The PDK used here is ASAP7 with modified .lib files: the timing, capacitance and power values were changed, while the .lef, .gds and wire RC files are unchanged. All results below are for the modified .lib, and differ from what the original PDK gives.

`config.mk`:
```
export PLATFORM = asap7
export DESIGN_NAME = spi_xfer_arb
export DESIGN_NICKNAME = d
export VERILOG_FILES = /design/src/rtl/spi_xfer_arb.sv
export SDC_FILE = /design/constraint.sdc
export NUM_CORES = 1
export LEC_CHECK = 0
export BUFFER_PORTS_ARGS = -buffer_cell BUFx4_ASAP7_75t_R
export CAP_MARGIN = 20
export CORE_AREA = 1 1 8.5 8.7
export CORNER = WC
export DETAILED_ROUTE_END_ITERATION = 10
export DIE_AREA = 0 0 9.5 9.7
export PLACE_DENSITY = 0.85
export SETUP_SLACK_MARGIN = 20.0
export SYNTH_ARGS = -nofsm -noshare
export SYNTH_HDL_FRONTEND = slang
export SYNTH_SLANG_ARGS = --single-unit
export WC_NLDM_LIB_FILES = /design/modified/asap7sc7p5t_AO_RVT_SS_nldm_211120.lib /design/modified/asap7sc7p5t_INVBUF_RVT_SS_nldm_220122.lib /design/modified/asap7sc7p5t_OA_RVT_SS_nldm_211120.lib /design/modified/asap7sc7p5t_SIMPLE_RVT_SS_nldm_211120.lib /design/modified/asap7sc7p5t_SEQ_RVT_SS_nldm_220123.lib
```
`constraint.sdc`:
```
# times in ps, capacitances in fF
create_clock -name clock_in -period 970 [get_ports clock_in]
set_input_delay 97 -clock clock_in [delete_from_list [all_inputs] [get_ports clock_in]]
set_output_delay 97 -clock clock_in [all_outputs]
set_load 1 [all_outputs]
```
`src/rtl/spi_xfer_arb.sv`:
```
// rtl/spi_xfer_arb.sv - two-requester round-robin arbiter and byte sequencer for the SPI byte engine
// Grants the engine, sequences load/unload around spi_ssn, returns the byte and acks, with watchdog abort.
module spi_xfer_arb #(
  parameter int START_MAX = 3,
  parameter int SHIFT_MAX = 15
) (
  input  logic       clock_in,
  input  logic       reset,
  input  logic       req_a,
  input  logic       req_b,
  input  logic       lock_a,
  input  logic       lock_b,
  input  logic [7:0] wdata_a,
  input  logic [7:0] wdata_b,
  output logic [7:0] rdata_a,
  output logic [7:0] rdata_b,
  output logic       ack_a,
  output logic       ack_b,
  output logic       err_a,
  output logic       err_b,
  output logic [1:0] cs_n,
  output logic       busy,
  output logic       spi_load,
  output logic       spi_unload,
  output logic [7:0] spi_datain,
  input  logic [7:0] spi_dataout,
  input  logic       spi_ssn
);

  typedef enum logic [2:0] {
    S_IDLE, S_LOAD, S_START, S_SHIFT, S_UNLOAD, S_DONE, S_ABORT
  } state_t;

  localparam logic [4:0] START_LIM = 5'(START_MAX);
  localparam logic [4:0] SHIFT_LIM = 5'(SHIFT_MAX);

  state_t     state_q, state_d;
  logic       owner_q, owner_d;
  logic       ptr_q, ptr_d;
  logic       locked_q, locked_d;
  logic [4:0] wdog_q, wdog_d;
  logic [1:0] cs_n_q, cs_n_d;
  logic [7:0] datain_q, datain_d;
  logic [7:0] rdata_a_q, rdata_a_d;
  logic [7:0] rdata_b_q, rdata_b_d;

  logic       grant;
  logic       winner;
  logic [4:0] wdog_inc;

  // Saturating so a very long stall can never wrap back under the limit.
  assign wdog_inc = (wdog_q == 5'd31) ? wdog_q : wdog_q + 5'd1;

  always_comb begin
    grant  = 1'b0;
    winner = 1'b0;
    if (locked_q) begin
      grant  = owner_q ? req_b : req_a;
      winner = owner_q;
    end else if (req_a && req_b) begin
      grant  = 1'b1;
      winner = ptr_q;
    end else if (req_a || req_b) begin
      grant  = 1'b1;
      winner = req_b;
    end
  end

  always_comb begin
    state_d   = state_q;
    owner_d   = owner_q;
    ptr_d     = ptr_q;
    locked_d  = locked_q;
    wdog_d    = wdog_q;
    cs_n_d    = cs_n_q;
    datain_d  = datain_q;
    rdata_a_d = rdata_a_q;
    rdata_b_d = rdata_b_q;
    case (state_q)
      S_IDLE: begin
        if (grant) begin
          datain_d = winner ? wdata_b : wdata_a;
          owner_d  = winner;
          cs_n_d   = winner ? 2'b01 : 2'b10;
          state_d  = S_LOAD;
        end
      end
      S_LOAD: begin
        wdog_d  = 5'd0;
        state_d = S_START;
      end
      S_START: begin
        if (!spi_ssn) begin
          wdog_d  = 5'd0;
          state_d = S_SHIFT;
        end else begin
          wdog_d = wdog_inc;
          if (wdog_inc >= START_LIM) state_d = S_ABORT;
        end
      end
      S_SHIFT: begin
        if (spi_ssn) begin
          state_d = S_UNLOAD;
        end else begin
          wdog_d = wdog_inc;
          if (wdog_inc >= SHIFT_LIM) state_d = S_ABORT;
        end
      end
      S_UNLOAD: begin
        if (owner_q) rdata_b_d = spi_dataout;
        else         rdata_a_d = spi_dataout;
        state_d = S_DONE;
      end
      S_DONE: begin
        if (owner_q ? lock_b : lock_a) begin
          locked_d = 1'b1;
        end else begin
          locked_d = 1'b0;
          cs_n_d   = 2'b11;
          ptr_d    = ~owner_q;
        end
        state_d = S_IDLE;
      end
      S_ABORT: begin
        locked_d = 1'b0;
        cs_n_d   = 2'b11;
        ptr_d    = ~owner_q;
        state_d  = S_IDLE;
      end
      default: state_d = S_IDLE;
    endcase
  end

  always_ff @(posedge clock_in or posedge reset) begin
    if (reset) begin
      state_q   <= S_IDLE;
      owner_q   <= 1'b0;
      ptr_q     <= 1'b0;
      locked_q  <= 1'b0;
      wdog_q    <= 5'd0;
      cs_n_q    <= 2'b11;
      datain_q  <= 8'h00;
      rdata_a_q <= 8'h00;
      rdata_b_q <= 8'h00;
    end else begin
      state_q   <= state_d;
      owner_q   <= owner_d;
      ptr_q     <= ptr_d;
      locked_q  <= locked_d;
      wdog_q    <= wdog_d;
      cs_n_q    <= cs_n_d;
      datain_q  <= datain_d;
      rdata_a_q <= rdata_a_d;
      rdata_b_q <= rdata_b_d;
    end
  end

  // Strobes decode straight from state so an async reset clears them immediately.
  assign busy       = (state_q != S_IDLE);
  assign spi_load   = (state_q == S_LOAD);
  assign spi_unload = (state_q == S_UNLOAD);
  assign ack_a      = (state_q == S_DONE)  && !owner_q;
  assign ack_b      = (state_q == S_DONE)  &&  owner_q;
  assign err_a      = (state_q == S_ABORT) && !owner_q;
  assign err_b      = (state_q == S_ABORT) &&  owner_q;
  assign cs_n       = cs_n_q;
  assign spi_datain = datain_q;
  assign rdata_a    = rdata_a_q;
  assign rdata_b    = rdata_b_q;

endmodule
```
`asap7_excerpts/config.mk`:
```
# From asap7/config.mk (excerpt)
# The design's config.mk overrides what is set with ?=.
export DONT_USE_CELLS          = *x1p*_ASAP7* *xp*_ASAP7*
export DONT_USE_CELLS          += SDF* ICG*
export PLACE_DENSITY ?= 0.60
export MIN_ROUTING_LAYER       ?= M2
export MIN_CLK_ROUTING_LAYER   ?= M4
export MAX_ROUTING_LAYER       ?= M7
```
`asap7_excerpts/tech.lef`:
```
# From asap7/lef/asap7_tech_1x_201209.lef (excerpt)
LAYER M1
  TYPE ROUTING ;
  DIRECTION VERTICAL ;
  PITCH 0.036 ;
  WIDTH 0.018 ;
END M1
LAYER M2
  TYPE ROUTING ;
  DIRECTION HORIZONTAL ;
  WIDTH 0.018 ;
  PITCH 0.045 0.036 ;
END M2
LAYER M3
  TYPE ROUTING ;
  DIRECTION VERTICAL ;
  PITCH 0.036 ;
  WIDTH 0.018 ;
END M3
LAYER M4
  TYPE ROUTING ;
  DIRECTION HORIZONTAL ;
  PITCH 0.048 ;
  WIDTH 0.024 ;
END M4
LAYER M5
  TYPE ROUTING ;
  DIRECTION VERTICAL ;
  PITCH 0.048 ;
  WIDTH 0.024 ;
END M5
LAYER M6
  TYPE ROUTING ;
  DIRECTION HORIZONTAL ;
  PITCH 0.064 ;
  WIDTH 0.032 ;
END M6
LAYER M7
  TYPE ROUTING ;
  DIRECTION VERTICAL ;
  PITCH 0.064 ;
  WIDTH 0.032 ;
  TYPE ROUTING ;
  DIRECTION VERTICAL ;
END M7
# From asap7/lef/asap7sc7p5t_28_R_1x_220121a.lef (excerpt)
SITE asap7sc7p5t
  CLASS CORE ;
  SIZE 0.054 BY 0.270 ;
END asap7sc7p5t
```
`asap7_excerpts/setRC.tcl`:
```
# From asap7/setRC.tcl (excerpt)
# Resistance in kohm and capacitance in fF, per um of wire. Final timing uses extracted values instead.
set_layer_rc -layer M2 -resistance 4.62311E-02 -capacitance 1.84542E-01
set_layer_rc -layer M3 -resistance 3.63251E-02 -capacitance 1.53955E-01
set_layer_rc -layer M4 -resistance 2.03083E-02 -capacitance 1.89434E-01
set_layer_rc -layer M5 -resistance 1.93005E-02 -capacitance 1.71593E-01
set_layer_rc -layer M6 -resistance 1.18619E-02 -capacitance 1.76146E-01
set_layer_rc -layer M7 -resistance 1.25311E-02 -capacitance 1.47030E-01
set_wire_rc -signal -resistance 3.23151E-02 -capacitance 1.73323E-01
set_wire_rc -clock -resistance 5.13971E-02 -capacitance 1.44549E-01
```
`asap7_excerpts/modified/cells.lib`:
```
/* modified .lib (not the original values) */
/* Excerpt of the modified library that the flow read. Cells: for some kinds of gate, the type with
   the most instances after synthesis of run 1. It also covers part of the worst setup path after
   layout of run 1. Some of that path's arcs have their delay table, with only the index points near
   the path's slews and loads. Further tables are examples, with their first few index points only.
   All files have the units and conditions of the first. Everything else is left out. */
/* /design/modified/asap7sc7p5t_AO_RVT_SS_nldm_211120.lib (modified) */
library (asap7sc7p5t_AO_RVT_SS_nldm_211120) {
  delay_model : table_lookup;
  capacitive_load_unit (1,ff);
  leakage_power_unit : "1pW";
  time_unit : "1ps";
  voltage_unit : "1V";
  nom_voltage : 0.63;
  lu_table_template (delay_template_7x7_x1) {
    variable_1 : input_net_transition;
    variable_2 : total_output_net_capacitance;
  }
  cell (AO21x1_ASAP7_75t_R) {
    area : 0.08748;
    leakage_power () {
      value : 4148.48;
    }
    pin (Y) {
      direction : output;
      function : "(A1 * A2) + (B)";
      timing () {
        related_pin : "A1";
        timing_sense : positive_unate;
        timing_type : combinational;
        cell_rise (delay_template_7x7_x1) {
          index_1 ("5, 10, 20");
          index_2 ("0.72, 1.44");
          values ( \
            "33.116, 40.1629", \
            "34.8107, 41.8617", \
            "38.0884, 45.0934" \
          );
        }
      }
    }
    pin (A1) {
      direction : input;
      capacitance : 0.648278;
    }
    pin (A2) {
      direction : input;
      capacitance : 0.665598;
    }
    pin (B) {
      direction : input;
      capacitance : 0.666718;
    }
  }
}
/* /design/modified/asap7sc7p5t_INVBUF_RVT_SS_nldm_220122.lib (modified) */
library (asap7sc7p5t_INVBUF_RVT_SS_nldm_211120) {
  lu_table_template (delay_template_7x7_x1) {
    variable_1 : input_net_transition;
    variable_2 : total_output_net_capacitance;
  }
  cell (BUFx2_ASAP7_75t_R) {
    area : 0.0729;
    leakage_power () {
      value : 3300.33;
    }
    pin (Y) {
      direction : output;
      function : "A";
    }
    pin (A) {
      direction : input;
      capacitance : 0.66858;
    }
  }
  cell (BUFx4_ASAP7_75t_R) {
    area : 0.10206;
    pin (Y) {
      direction : output;
      function : "A";
      timing () {
        related_pin : "A";
        timing_sense : positive_unate;
        timing_type : combinational;
        cell_rise (delay_template_7x7_x1) {
          index_1 ("10, 20, 40");
          index_2 ("2.88, 5.76");
          values ( \
            "28.5469, 33.4006", \
            "31.4912, 36.3335", \
            "37.713, 42.5254" \
          );
        }
      }
    }
    pin (A) {
      direction : input;
      capacitance : 0.675028;
    }
  }
  cell (INVx1_ASAP7_75t_R) {
    area : 0.04374;
    leakage_power () {
      value : 1499.17;
    }
    pin (Y) {
      direction : output;
      function : "!A";
      timing () {
        related_pin : "A";
        timing_sense : negative_unate;
        timing_type : combinational;
        cell_fall (delay_template_7x7_x1) {
          index_1 ("80, 160, 320");
          index_2 ("0.72, 1.44, 2.88, 5.76");
          values ( \
            "22.5289, 29.9971, 40.9459, 57.0499", \
            "30.4865, 40.7989, 55.8859, 78.7451", \
            "40.806, 55.3349, 76.5328, 108.467" \
          );
        }
      }
    }
    pin (A) {
      direction : input;
      capacitance : 0.64243;
    }
  }
}
/* /design/modified/asap7sc7p5t_OA_RVT_SS_nldm_211120.lib (modified) */
library (asap7sc7p5t_OA_RVT_SS_nldm_211120) {
  lu_table_template (delay_template_7x7_x1) {
    variable_1 : input_net_transition;
    variable_2 : total_output_net_capacitance;
  }
  power_lut_template (power_template_7x7_x1) {
    variable_1 : input_transition_time;
    variable_2 : total_output_net_capacitance;
  }
  cell (OA21x2_ASAP7_75t_R) {
    area : 0.10206;
    leakage_power () {
      value : 4691.88;
    }
    pin (Y) {
      direction : output;
      function : "(A1 * B) + (A2 * B)";
      timing () {
        related_pin : "A1";
        timing_sense : positive_unate;
        timing_type : combinational;
        cell_rise (delay_template_7x7_x1) {
          index_1 ("5, 10");
          index_2 ("1.44, 2.88, 5.76");
          values ( \
            "28.3855, 33.8395, 43.359", \
            "29.8247, 35.2863, 44.8089" \
          );
        }
      }
      internal_power () {
        related_pin : "B";
        when : "(!A1 * A2)";
        rise_power (power_template_7x7_x1) {
          index_1 ("5, 10");
          index_2 ("1.44, 2.88, 5.76");
          values ( \
            "0.136277, 0.142264, 0.147842", \
            "0.134371, 0.140146, 0.14582" \
          );
        }
      }
    }
    pin (A1) {
      direction : input;
      capacitance : 0.533525;
    }
    pin (A2) {
      direction : input;
      capacitance : 0.564641;
    }
    pin (B) {
      direction : input;
      capacitance : 0.552872;
    }
  }
}
/* /design/modified/asap7sc7p5t_SIMPLE_RVT_SS_nldm_211120.lib (modified) */
library (asap7sc7p5t_SIMPLE_RVT_SS_nldm_211120) {
  lu_table_template (delay_template_7x7_x1) {
    variable_1 : input_net_transition;
    variable_2 : total_output_net_capacitance;
  }
  power_lut_template (power_template_7x7_x1) {
    variable_1 : input_transition_time;
    variable_2 : total_output_net_capacitance;
  }
  cell (AND2x2_ASAP7_75t_R) {
    area : 0.08748;
    leakage_power () {
      value : 5013.78;
    }
    pin (Y) {
      direction : output;
      function : "(A * B)";
      timing () {
        related_pin : "A";
        timing_sense : positive_unate;
        timing_type : combinational;
        cell_rise (delay_template_7x7_x1) {
          index_1 ("5, 10, 20");
          index_2 ("1.44, 2.88, 5.76");
          values ( \
            "26.6317, 31.9717, 41.3769", \
            "27.9737, 33.3111, 42.7229", \
            "30.4392, 35.7599, 45.1688" \
          );
        }
      }
    }
    pin (A) {
      direction : input;
      capacitance : 0.429596;
    }
    pin (B) {
      direction : input;
      capacitance : 0.470772;
    }
  }
  cell (NAND2x1_ASAP7_75t_R) {
    area : 0.08748;
    leakage_power () {
      value : 2651.74;
    }
    pin (Y) {
      direction : output;
      function : "(!A) + (!B)";
      timing () {
        related_pin : "A";
        timing_sense : negative_unate;
        timing_type : combinational;
        cell_rise (delay_template_7x7_x1) {
          index_1 ("5, 10");
          index_2 ("0.72, 1.44, 2.88");
          values ( \
            "14.4924, 19.0877, 28.0847", \
            "16.0842, 20.719, 29.7534" \
          );
        }
      }
      internal_power () {
        related_pin : "B";
        rise_power (power_template_7x7_x1) {
          index_1 ("5, 10, 20");
          index_2 ("0.72, 1.44, 2.88");
          values ( \
            "0.131609, 0.135725, 0.13872", \
            "0.126204, 0.131358, 0.134928", \
            "0.122006, 0.124787, 0.129991" \
          );
        }
      }
    }
    pin (A) {
      direction : input;
      capacitance : 0.952646;
    }
    pin (B) {
      direction : input;
      capacitance : 0.952177;
    }
  }
  cell (NOR2x1_ASAP7_75t_R) {
    area : 0.08748;
    leakage_power () {
      value : 2759.16;
    }
    pin (Y) {
      direction : output;
      function : "(!A * !B)";
      timing () {
        related_pin : "B";
        timing_sense : negative_unate;
        timing_type : combinational;
        cell_rise (delay_template_7x7_x1) {
          index_1 ("80, 160");
          index_2 ("0.72, 1.44");
          values ( \
            "20.333, 27.0341", \
            "24.7184, 33.8596" \
          );
        }
      }
    }
    pin (A) {
      direction : input;
      capacitance : 1.29748;
    }
    pin (B) {
      direction : input;
      capacitance : 1.3188;
    }
  }
  cell (OR3x1_ASAP7_75t_R) {
    area : 0.08748;
    leakage_power () {
      value : 2343.39;
    }
    pin (Y) {
      direction : output;
      function : "(A) + (B) + (C)";
      timing () {
        related_pin : "B";
        timing_sense : positive_unate;
        timing_type : combinational;
        cell_fall (delay_template_7x7_x1) {
          index_1 ("40, 80");
          index_2 ("5.76, 11.52");
          values ( \
            "104.027, 141.206", \
            "114.65, 151.945" \
          );
        }
      }
    }
    pin (A) {
      direction : input;
      capacitance : 0.669998;
    }
    pin (B) {
      direction : input;
      capacitance : 0.623302;
    }
    pin (C) {
      direction : input;
      capacitance : 0.623937;
    }
  }
  cell (TIEHIx1_ASAP7_75t_R) {
    area : 0.04374;
    leakage_power () {
      value : 1.54607;
    }
    pin (H) {
      direction : output;
      function : "1";
    }
  }
  cell (XOR2x1_ASAP7_75t_R) {
    area : 0.17496;
    leakage_power () {
      value : 7018.93;
    }
    pin (Y) {
      direction : output;
      function : "(A * !B) + (!A * B)";
      timing () {
        related_pin : "A";
        timing_sense : positive_unate;
        timing_type : combinational;
        when : "!B";
        cell_rise (delay_template_7x7_x1) {
          index_1 ("5, 10, 20");
          index_2 ("0.72, 1.44");
          values ( \
            "19.57, 23.5359", \
            "20.9881, 24.9522", \
            "23.8272, 27.7442" \
          );
        }
      }
    }
    pin (A) {
      direction : input;
      capacitance : 1.49203;
    }
    pin (B) {
      direction : input;
      capacitance : 1.50019;
    }
  }
}
/* /design/modified/asap7sc7p5t_SEQ_RVT_SS_nldm_220123.lib (modified) */
library (asap7sc7p5t_SEQ_RVT_SS_nldm_220123) {
  lu_table_template (delay_template_7x7) {
    variable_1 : input_net_transition;
    variable_2 : total_output_net_capacitance;
  }
  power_lut_template (passive_power_template_7x1) {
    variable_1 : input_transition_time;
  }
  cell (DFFASRHQNx1_ASAP7_75t_R) {
    area : 0.37908;
    leakage_power () {
      value : 11732.9;
    }
    pin (QN) {
      direction : output;
      function : "IQN";
      timing () {
        related_pin : "CLK";
        timing_sense : non_unate;
        timing_type : rising_edge;
        cell_rise (delay_template_7x7) {
          index_1 ("40, 80");
          index_2 ("2.88, 5.76, 11.52");
          values ( \
            "82.143, 98.8845, 128.025", \
            "90.3195, 107.061, 136.194" \
          );
        }
      }
    }
    pin (CLK) {
      direction : input;
      capacitance : 0.429642;
      internal_power () {
        when : "(!D * !RESETN * !SETN * !QN)";
        rise_power (passive_power_template_7x1) {
          index_1 ("5, 10, 20");
          values ( \
            "0.176182, 0.174878, 0.172811" \
          );
        }
      }
    }
    pin (D) {
      direction : input;
      capacitance : 0.522533;
    }
    pin (RESETN) {
      direction : input;
      capacitance : 0.696985;
    }
    pin (SETN) {
      direction : input;
      capacitance : 1.01615;
    }
    ff (IQN,IQNN) {
      clear : "!SETN";
      clocked_on : "CLK";
      next_state : "!D";
      preset : "!RESETN";
    }
  }
}
```
# results with the modified .lib
-- Cells and area after synthesis of run 1, for the excerpt's cell types
- cells by type (cell type ; count ; area (µm²)):
    DFFASRHQNx1 ; 37 ; 14.026
    INVx1 ; 36 ; 1.575
    NAND2x1 ; 22 ; 1.925
    AND2x2 ; 21 ; 1.837
    OA21x2 ; 19 ; 1.939
    AO21x1 ; 15 ; 1.312
    BUFx2 ; 11 ; 0.802
    NOR2x1 ; 9 ; 0.787
    OR3x1 ; 6 ; 0.525
    XOR2x1 ; 1 ; 0.175
    TIEHIx1 ; 1 ; 0.044
    types not in the excerpt (19) ; 46 ; 6.240
    all cells ; 224 ; 31.187

-- Slew, load and delay along the final worst setup path of run 1
Extracted parasitics: loads include the wires, and delays are computed at the effective capacitance, not at the whole load.
- kind: register to output
- clock arrival at the launching flip-flop: 65.4 ps
- arcs (cell type ; timing arc ; edges ; input wire delay (ps) ; slew at the input (ps) ; fanout ; load capacitance (fF) ; cell delay (ps) ; output arrival (ps)):
    DFFASRHQNx1 ; CLK -> QN ; rise -> rise ; 0.0 ; 44.0 ; 9 ; 7.25 ; 106.6 ; 172.0
    INVx1 ; A -> Y ; rise -> fall ; 1.4 ; 94.4 ; 4 ; 2.64 ; 41.6 ; 215.0
    OR3x1 ; B -> Y ; fall -> fall ; 0.1 ; 45.8 ; 6 ; 6.78 ; 111.7 ; 326.9
    NOR2x1 ; B -> Y ; fall -> rise ; 0.9 ; 106.8 ; 1 ; 0.93 ; 23.9 ; 351.7
    BUFx4 ; A -> Y ; rise -> rise ; 0.1 ; 32.7 ; 1 ; 1.28 ; 32.7 ; 384.5
- arrival: 384.6 ps
- data required time: 873.0 ps
- setup slack: 488.4 ps

# results with the modified .lib
==> results of run 1 <==
-- layer usage --
layer | up-vias | part of all wire | routed length [µm] | GRT usage
M1 | 875 | - | - | -
M2 | 1194 | 0.36 | 210 | 0.1841
M3 | 153 | 0.45 | 267 | 0.1468
M4 | 50 | 0.12 | 70 | 0.03243
M5 | 0 | 0.071 | 42 | 0.04178
M6 | 0 | 0 | 0 | 0
M7 | - | 0 | 0 | 0
-- logic make-up (layout without fill, tap and decap cells) --
kind of cell / after synthesis / count (layout) / synth area share
buf+inv: 52 / 111 / 0.09023
xor+xnor: 2 / 2 / 0.01075
flops: 37 / 37 / 0.4497
compound gates: 61 / 61 / 0.2445
simple gates: 71 / 71 / 0.2034
other cells: 1 / 37 / 0.001403
-- state kept, by name (all words and copies together) (netlist names), 2 cells and up --
register and count:
cs_n 2, spi_datain 8, rdata_a 8, state_q 3, wdog_q 5, rdata_b 8
-- power breakdown --
group / total, mW / switching (mW) / leakage (nW) / internal, mW
logic: 0.102 / 0.0504 / 577 / 0.0513
clock network: 0.0172 / 0.0125 / 17.8 / 0.00471
registers: 0.0671 / 0.0176 / 270 / 0.0493
-- cell usage in the layout, fill, tap and decap left out, types with 2 or more instances in the layout --
cell type    netlist  final
AND2x2            21     21
AND3x1             2      2
AND4x1             4      4
AO21x1            15     15
AOI21x1            5      5
BUFx2             11      7
BUFx4              0     63
BUFx4f             0      2
DFFASRHQNx1       37     37
INVx1             36     35
INVx2              2      3
NAND2x1           22     22
NOR2x1             9      9
OA211x2            4      4
OA21x2            19     19
OA31x2             8      8
OAI21x1            2      2
OAI22x1            3      3
OR2x2              3      3
OR3x1              6      6
OR4x1              3      3
TIEHIx1            1     37
-- worst paths after layout --
path	from	to	slack, ps	cells after the start
setup / recovery	state_q[1]	ack_a	488	4
hold / removal	spi_dataout[6]	rdata_a[6]	67	2
setup reg to reg	owner_q	spi_datain[1]	503	4
hold reg to reg	ptr_q	ptr_q	78	1
max in group asynchronous	reset	cs_n[1]	782	2
min in group asynchronous	reset	spi_datain[3]	101	2
-- stage by stage --
stage	worst slack [ps]	std cells
detailed placement	516.2	367
global placement	526.0	367
finish	488.4	375
global route	471.2	375
floorplan	602.2	260
CTS	491.0	375
-- worst reg2reg max path: stages, from the launching register on --
cell and delay [ps]:
DFFASRHQNx1 121, AND2x2 54, AO211x2 83, NAND2x1 107, OA31x2 79
-- final cells by class --
| type | count | area [µm²] | share of cell area |
|---|---|---|---|
| multi-input cells | 134 | 14.30 | 0.3528 |
| tie cells | 37 | 1.618 | 0.03991 |
| clock buffers | 7 | 0.5978 | 0.01474 |
| repair buffers | 65 | 6.576 | 0.1622 |
| flip-flops and latches | 37 | 14.03 | 0.3459 |
| inverters | 38 | 1.706 | 0.04207 |
| well taps | 56 | 1.633 | 0.04027 |
| clock inverters | 1 | 0.08748 | 0.002157 |
==> reports/results.txt, run 1 <==
Outcome: finished clean
Chip Width: 9.500 µm
CTS tree: built
Mapped cell area: 31.19 µm²
Final Cell Area: 40.55 µm²
Seq cells post-synth: 37
Final slew viol count: 0
Placer Congestion: 0.5767
Count leader, synth: DFFASRHQNx1
Drt initial violations: 27
Final HPWL DP: 452.8 µm
Fin Clk Skew: 7.156 ps
Initial Util: 0.5536
Crit path DAT: 385 ps
Worst min path class: in2reg
CTS buffer count: 5
Worst-case clock buffer depth: 2
Resize count post-CTS: 0
Power density cells: 4603 nW/µm²
Core footprint: 56.34 µm²
Post-Place Cell Area: 39.86 µm²
Setup_tns: 0 ps
Clock insertion delay at the later pin of the skew report: 67 ps
Via count of the first global-routing pass: 2186
Largest delay share family, worst path: simple AND/OR/NAND/NOR gates
Ys Warns: 1
Setup violations, final: 0
Top cells by area, synth: DFFASRHQNx1 45%, OA21x2 6.2%, NAND2x1 6.2%
Total number of vias: 2272
H-tree depth: 2
Area grow syn2layout: 30.01%
List of most frequent post-synthesis cells: 37 x DFFASRHQNx1, 36 x INVx1, 22 x NAND2x1, 21 x AND2x2, 19 x OA21x2
IO Pins: 64
# diodes: 0
DR WL/cell: 1.576 µm
CP Capture Type: output pin
Post-Route WL: 591 µm
DR DRC count: 0
WS Path Type: reg2out
Hold Slack: 67.17 ps
Fin util: 0.7197
Chip Height: 9.700 µm
Critical path's largest stage delay: 112 ps
Top FF cell, synth: DFFASRHQNx1
Mean Syn Cell Area: 0.1392 µm²
Peak VDD IR: 0.001145 V
Tot GR Track Use: 0.08167
First-pass GRT wire length: 976 µm
Crit path required time: 873 ps
GRT overflow: 0
Vias per cell: 6.059
Slew headroom: 0.2767
Worst Path Max Fanout: 9
Post-synth top area cell: DFFASRHQNx1
Post-CTS setup buffers: 0
Layout fillers: 313
Die Area: 92.15 µm²
Synth unique cells: 30
Port buffer count: 63
CP startpoint kind: register
Final hold violations: 0
Share of cells above drive strength 1: 0.4169
RSZ-0062 raised after global routing: false
Max-Cap Viols: 0
Nets: 349
P_leak: 864.7 nW
Min Clock Period, post-route: 481.6 ps
Syn Inst Count: 224
# clock sinks: 37
Total power: 0.1866 mW
Clk root buf: BUFx2
Detail Route Antenna Nets: 0
WP buf/inv: 2
Critical path's slowest cell: OR3x1
CTS clk-pin slew, worst paths: 46 ps
Crit-path cells: INVx1 -> OR3x1 -> NOR2x1 -> BUFx4
Period utilization: 0.4965
Tightest Pin Transition: 231.5 ps
Synth async-reset ratio: 1.000
Fmax: 2.076 GHz
Post-CTS Hold Fix Bufs: 0
FP Rows: 28
Pin count of the biggest net entering global routing: 38
Yosys top cell area share: 0.4497
Sequential-to-total area share from yosys stat: 0.4497
DRT Pass-1 Iters: 3
No activity file was read; power rests on OpenSTA's default activity.
==> run 2, diff against run 1 <==
CORE_AREA = 1 1 9.1 9.3   (was 1 1 8.5 8.7)
DIE_AREA = 0 0 10.1 10.3   (was 0 0 9.5 9.7)
PLACE_DENSITY = 0.77   (was 0.85)
clock period = 440 ps   (was 970 ps; I/O delays follow)
# results with the modified .lib
==> reports/results.txt, run 2 (synthesis gave the netlist of run 1 again) <==
Drt initial violations: 31 (+15%)
First-pass GRT wire length: 983 µm (+0.72%)
WS Path Type: reg2out
Pin count of the biggest net entering global routing: 27 (-29%)
Nets: 361 (+3.4%)
# clock sinks: 37 (unchanged)
H-tree depth: 2 (unchanged)
M2 Routed Length: 217 µm (+3.3%)
Total number of vias: 2334 (+2.7%)
Commonest non-fill, non-tap cell in the layout: BUFx4
Die Area: 104.0 µm² (+13%)
DR WL/cell: 1.550 µm (-1.7%)
Layout fillers: 376 (+20%)
Wire length on M4: 65 µm (-7.1%)
Max-Cap Viols: 0 (unchanged)
FP Rows: 30 (+7.1%)
Min Clock Period, post-route: 405.9 ps
Register-to-Register Setup Slack: 54 ps (-449 ps)
Via count of the first global-routing pass: 2205 (+0.87%)
Port buffer count: 63 (unchanged)
Fmax: 2.464 GHz
Core footprint: 65.17 µm² (+16%)
Chip Height: 10.30 µm (+6.2%)
Final Cell Area: 41.55 µm² (+2.5%)
Tot GR Track Use: 0.07334 (-0.008329)
Outcome: finished clean
Slew headroom: 0.4688 (+0.1921)
DRT Pass-1 Iters: 2 (-1)
Setup violations, final: 0 (unchanged)
GRT overflow: 0 (unchanged)
Most frequent cells in the layout: 63 x BUFx4, 37 x DFFASRHQNx1, 37 x TIEHIx1
Area grow syn2layout: 33.24%
Final hold violations: 0 (unchanged)
Crit path required time: 396 ps (-477 ps)
Clock insertion delay at the later pin of the skew report: 67 ps (about the same)
Power density cells: 10050 nW/µm² (+120%)
CTS clk-pin slew, worst paths: 47 ps (about the same)
Peak VDD IR: 0.002327 V (+100%)
Critical path startpoint: state_q[2]
Post-Route WL: 606 µm (+2.5%)
# diodes: 0 (unchanged)
Placer Congestion: 0.5103 (-12%)
Period utilization: 0.9225
Post-Place Cell Area: 40.49 µm² (+1.6%)
Critical path's slowest cell: OR3x1
Fin Clk Skew: 8.319 ps (+1.163 ps)
Critical path's largest stage delay: 86 ps (-26 ps)
Worst Setup EP: ack_a
Worst reg-to-reg path cell count: 6 (+2)
DR DRC count: 0 (unchanged)
Cell mode on critical path: BUFx2
CTS buffer count: 5 (unchanged)
Final slew viol count: 0 (unchanged)
Worst Path Max Fanout: 9 (unchanged)
Detail Route Antenna Nets: 0 (unchanged)
Post-CTS Hold Fix Bufs: 0 (unchanged)
Setup_tns: 0 ps (unchanged)
End of the worst register-to-register path: wdog_q[3]
CP startpoint kind: register
Hold Slack: 13.77 ps (-53.40 ps)
Final worst slack: 34.12 ps (-454.2 ps)
Worst r2r src: state_q[0]
Initial Util: 0.4785 (-0.07505)
Vias per cell: 5.969 (-1.5%)
Worst min path class: in2reg
Tightest Pin Transition: 170.0 ps (-61.47 ps)
Worst-case clock buffer depth: 2 (unchanged)
P_leak: 888.3 nW (+2.7%)
Routed wl M3: 286 µm (+7.1%)
Crit path DAT: 362 ps (-23 ps)
RSZ-0062 raised after global routing: false
Clk root buf: BUFx2
Resize count post-CTS: 0 (unchanged)
IO Pins: 64 (unchanged)
CTS tree: built
Final HPWL DP: 468.1 µm (+3.4%)
Share of cells above drive strength 1: 0.4381 (+0.02114)
Crit-path cells: BUFx2 -> OR3x1 -> BUFx2 -> NOR2x1 -> BUFx4
Total power: 0.4174 mW (+120%)
CP Capture Type: output pin
Pre-CTS WS: 65.09 ps (-451.1 ps)
Chip Width: 10.10 µm (+6.3%)
run 2: what timing repair did:
item | CTS | global route
setup endpoints to repair | 2 | 2
pin swaps | 0 | 0
setup buffers | 2 | 3
run 2: layer usage:
layer,vias up,part of all wire,GRT usage
M1,899,-,-
M2,1261,0.36,0.1591
M3,135,0.47,0.1393
M4,39,0.11,0.02986
M5,0,0.061,0.03337
M6,0,0,0
M7,-,0,0
run 2: final cells by class:
cell class	count	area, µm²	share of cell area
Tap cell	60	1.750	0.04211
Sequential cell	37	14.03	0.3375
Clock buffer	7	0.5978	0.01439
Inverter	38	1.706	0.04105
Timing Repair Buffer	77	7.465	0.1796
Multi-Input combinational cell	134	14.30	0.3442
Clock inverter	1	0.08748	0.002105
Tie cell	37	1.618	0.03895
run 2: power by group:
part	internal, mW	total, mW	switching [mW]	leakage [nW]
Sequential	0.109	0.136	0.0273	270
Clock	0.0104	0.0374	0.0270	17.8
Combinational	0.118	0.244	0.125	601
run 2: worst min-delay path by stage:
stage	from	to	slack, ps	cells after the start
6_report	spi_dataout[0]	rdata_a[0]	14	2
4_1_cts	spi_dataout[1]	rdata_b[1]	14	2
5_1_grt	spi_dataout[2]	rdata_a[2]	10	2
3_5_place_dp	ptr_q	ptr_q	78	1
2_1_floorplan	spi_dataout[0]	rdata_a[0]	61	1
3_3_place_gp	ptr_q	ptr_q	78	1
run 2: metrics by stage:
stage,std cells,utilization
2_1_floorplan,260,-
3_3_place_gp,378,0.6213
3_5_place_dp,378,0.6213
4_1_cts,388,0.6340
5_1_grt,391,0.6376
6_report,391,0.6376
run 2: worst max-delay path: cells and delay by family (launching register included):
kind,cells,cell delay [ps]
buffers and inverters,3,115
AND/OR/NAND/NOR,2,101
flip-flops,1,80
==> run 3, diff against run 2 <==
CORE_AREA = 1 1 8.7 8.9   (was 1 1 9.1 9.3)
DIE_AREA = 0 0 9.7 9.9   (was 0 0 10.1 10.3)
PLACE_DENSITY = 0.81   (was 0.77)
clock period = 420 ps   (was 440 ps; I/O delays follow)
# results with the modified .lib
==> reports/results.txt, run 3 (synthesis gave the netlist of run 1 again) <==
Outcome: finished clean
Commonest non-fill, non-tap cell in the layout: BUFx4
Area grow syn2layout: 32.82%
Core footprint: 57.97 µm² (-11%)
Tot GR Track Use: 0.07894 (+0.005597)
Worst-case clock buffer depth: 2 (unchanged)
CTS tree: built
Post-Place Cell Area: 40.52 µm² (about the same)
Vias per cell: 5.961 (-0.14%)
# clock sinks: 37 (unchanged)
DR WL/cell: 1.574 µm (+1.5%)
Fin util: 0.7145 (+0.07695)
Final HPWL DP: 474.1 µm (+1.3%)
CP Capture Type: output pin
Register-to-Register Setup Slack: 38 ps (-16 ps)
Total number of vias: 2307 (-1.2%)
Layout Cells excl Fill: 387 (-1.0%)
Nets: 361 (unchanged)
Power density cells: 10550 nW/µm² (+5.0%)
Share of cells above drive strength 1: 0.4381 (unchanged)
Final Cell Area: 41.42 µm² (-0.32%)
Detail Route Antenna Nets: 0 (unchanged)
DR DRC count: 0 (unchanged)
Die Area: 96.03 µm² (-7.7%)
Tightest Pin Transition: 161.9 ps (-8.106 ps)
Max-Cap Viols: 0 (unchanged)
Fmax: 2.607 GHz
IO Pins: 64 (unchanged)
Chip Width: 9.700 µm (-4.0%)
CTS clk-pin slew, worst paths: 46 ps (about the same)
Min Clock Period, post-route: 383.5 ps
Hold Crit Depth: 2 (unchanged)
Hold EP: rdata_b[1]
Crit path required time: 378 ps (-18 ps)
Hold Slack: 12.67 ps (-1.103 ps)
# diodes: 0 (unchanged)
Via count of the first global-routing pass: 2222 (+0.77%)
H-tree depth: 2 (unchanged)
Initial Util: 0.5380 (+0.05946)
Inst Count DP: 376 (-0.53%)
CP startpoint kind: register
RSZ-0062 raised after global routing: false
Slew headroom: 0.4941 (+0.02533)
Final hold violations: 0 (unchanged)
Peak VDD IR: 0.002637 V (+13%)
FP Rows: 28 (-6.7%)
Worst reg-to-reg path cell count: 4 (-2)
Chip Height: 9.900 µm (-3.9%)
Port buffer count: 63 (unchanged)
Wire length on M4: 64 µm (-1.5%)
Worst r2r src: state_q[2]
P_leak: 888.1 nW (about the same)
Post-Route WL: 609 µm (+0.50%)
Drt initial violations: 53 (+71%)
Pin count of the biggest net entering global routing: 27 (unchanged)
Crit path DAT: 342 ps (-20 ps)
Most frequent cells in the layout: 63 x BUFx4, 37 x DFFASRHQNx1, 37 x TIEHIx1
Clk root buf: BUFx2
Worst Path Max Fanout: 9 (unchanged)
Routed wl M3: 282 µm (-1.4%)
Setup violations, final: 0 (unchanged)
First-pass GRT wire length: 995 µm (+1.2%)
GRT overflow: 0 (unchanged)
Period utilization: 0.9132
WS Path Type: reg2out
Resize count post-CTS: 0 (unchanged)
CTS buffer count: 5 (unchanged)
Placer Congestion: 0.5267 (+3.2%)
Final slew viol count: 0 (unchanged)
End of the worst register-to-register path: wdog_q[3]
DRT Pass-1 Iters: 3 (+1)
Fin Clk Skew: 7.434 ps (-0.8854 ps)
M2 Routed Length: 222 µm (+2.3%)
Hold wc startpoint: spi_dataout[1]
Setup_tns: 0 ps (unchanged)
Worst min path class: in2reg
Clock insertion delay at the later pin of the skew report: 66 ps (about the same)
-- run 3: cell count changes in the layout (fill, tap and decap cells not counted) --
cell,change
BUFx2,+1
BUFx3,-1
-- run 3: per-layer routing --
| metal | part of all wire | GRT usage |
|---|---|---|
| M7 | 0 | 0 |
| M6 | 0 | 0 |
| M5 | 0.066 | 0.03782 |
| M4 | 0.11 | 0.03348 |
| M3 | 0.46 | 0.1506 |
| M2 | 0.36 | 0.1677 |
-- run 3: worst max-delay path, stage by stage (launching register included) --
cell and delay, ps:
DFFASRHQNx1 78, BUFx2 42, OR3x1 73, BUFx2 39, NOR2x1 15, BUFx4 29
-- run 3: what timing repair did --
action / 4_1_cts / 5_1_grt
setup buffers: 2 / 1
endpoints found under the setup margin: 2 / 2
hold buffers: 0 / 0
gates cloned: 0 / 0
pin swaps: 1 / 0
-- run 3: metrics by stage --
step	total power, mW	worst slack [ps]
after floorplan	0.3338	52.18
after global placement	0.3938	56.18
after detailed placement	0.3973	48.10
after CTS	0.4375	27.29
after global routing	0.4555	21.94
final	0.4370	36.45
-- run 3: worst max path at each step --
stage / slack, ps / endpoint / start / cells past startpoint
3_3_place_gp: 56 / wdog_q[3] / state_q[2] / 4
5_1_grt: 22 / ack_a / state_q[0] / 5
6_report: 36 / ack_a / state_q[0] / 5
2_1_floorplan: 52 / wdog_q[3] / state_q[0] / 6
3_5_place_dp: 48 / wdog_q[3] / state_q[2] / 4
4_1_cts: 27 / ack_a / state_q[0] / 5
-- run 3: layout make-up --
class	count	area, µm²
timing repair buffer	77	7.450
clock buffer	7	0.5978
fill	296	16.55
inverter	38	1.706
tie	37	1.618
clock inverter	1	0.08748
tap	56	1.633
sequential	37	14.03
multi-input combinational	134	14.30
-- run 3: where the power goes --
part | internal (mW) | switching, mW
Sequential | 0.114 | 0.0292
Clock | 0.0109 | 0.0284
Combinational | 0.123 | 0.131
Total | 0.248 | 0.188
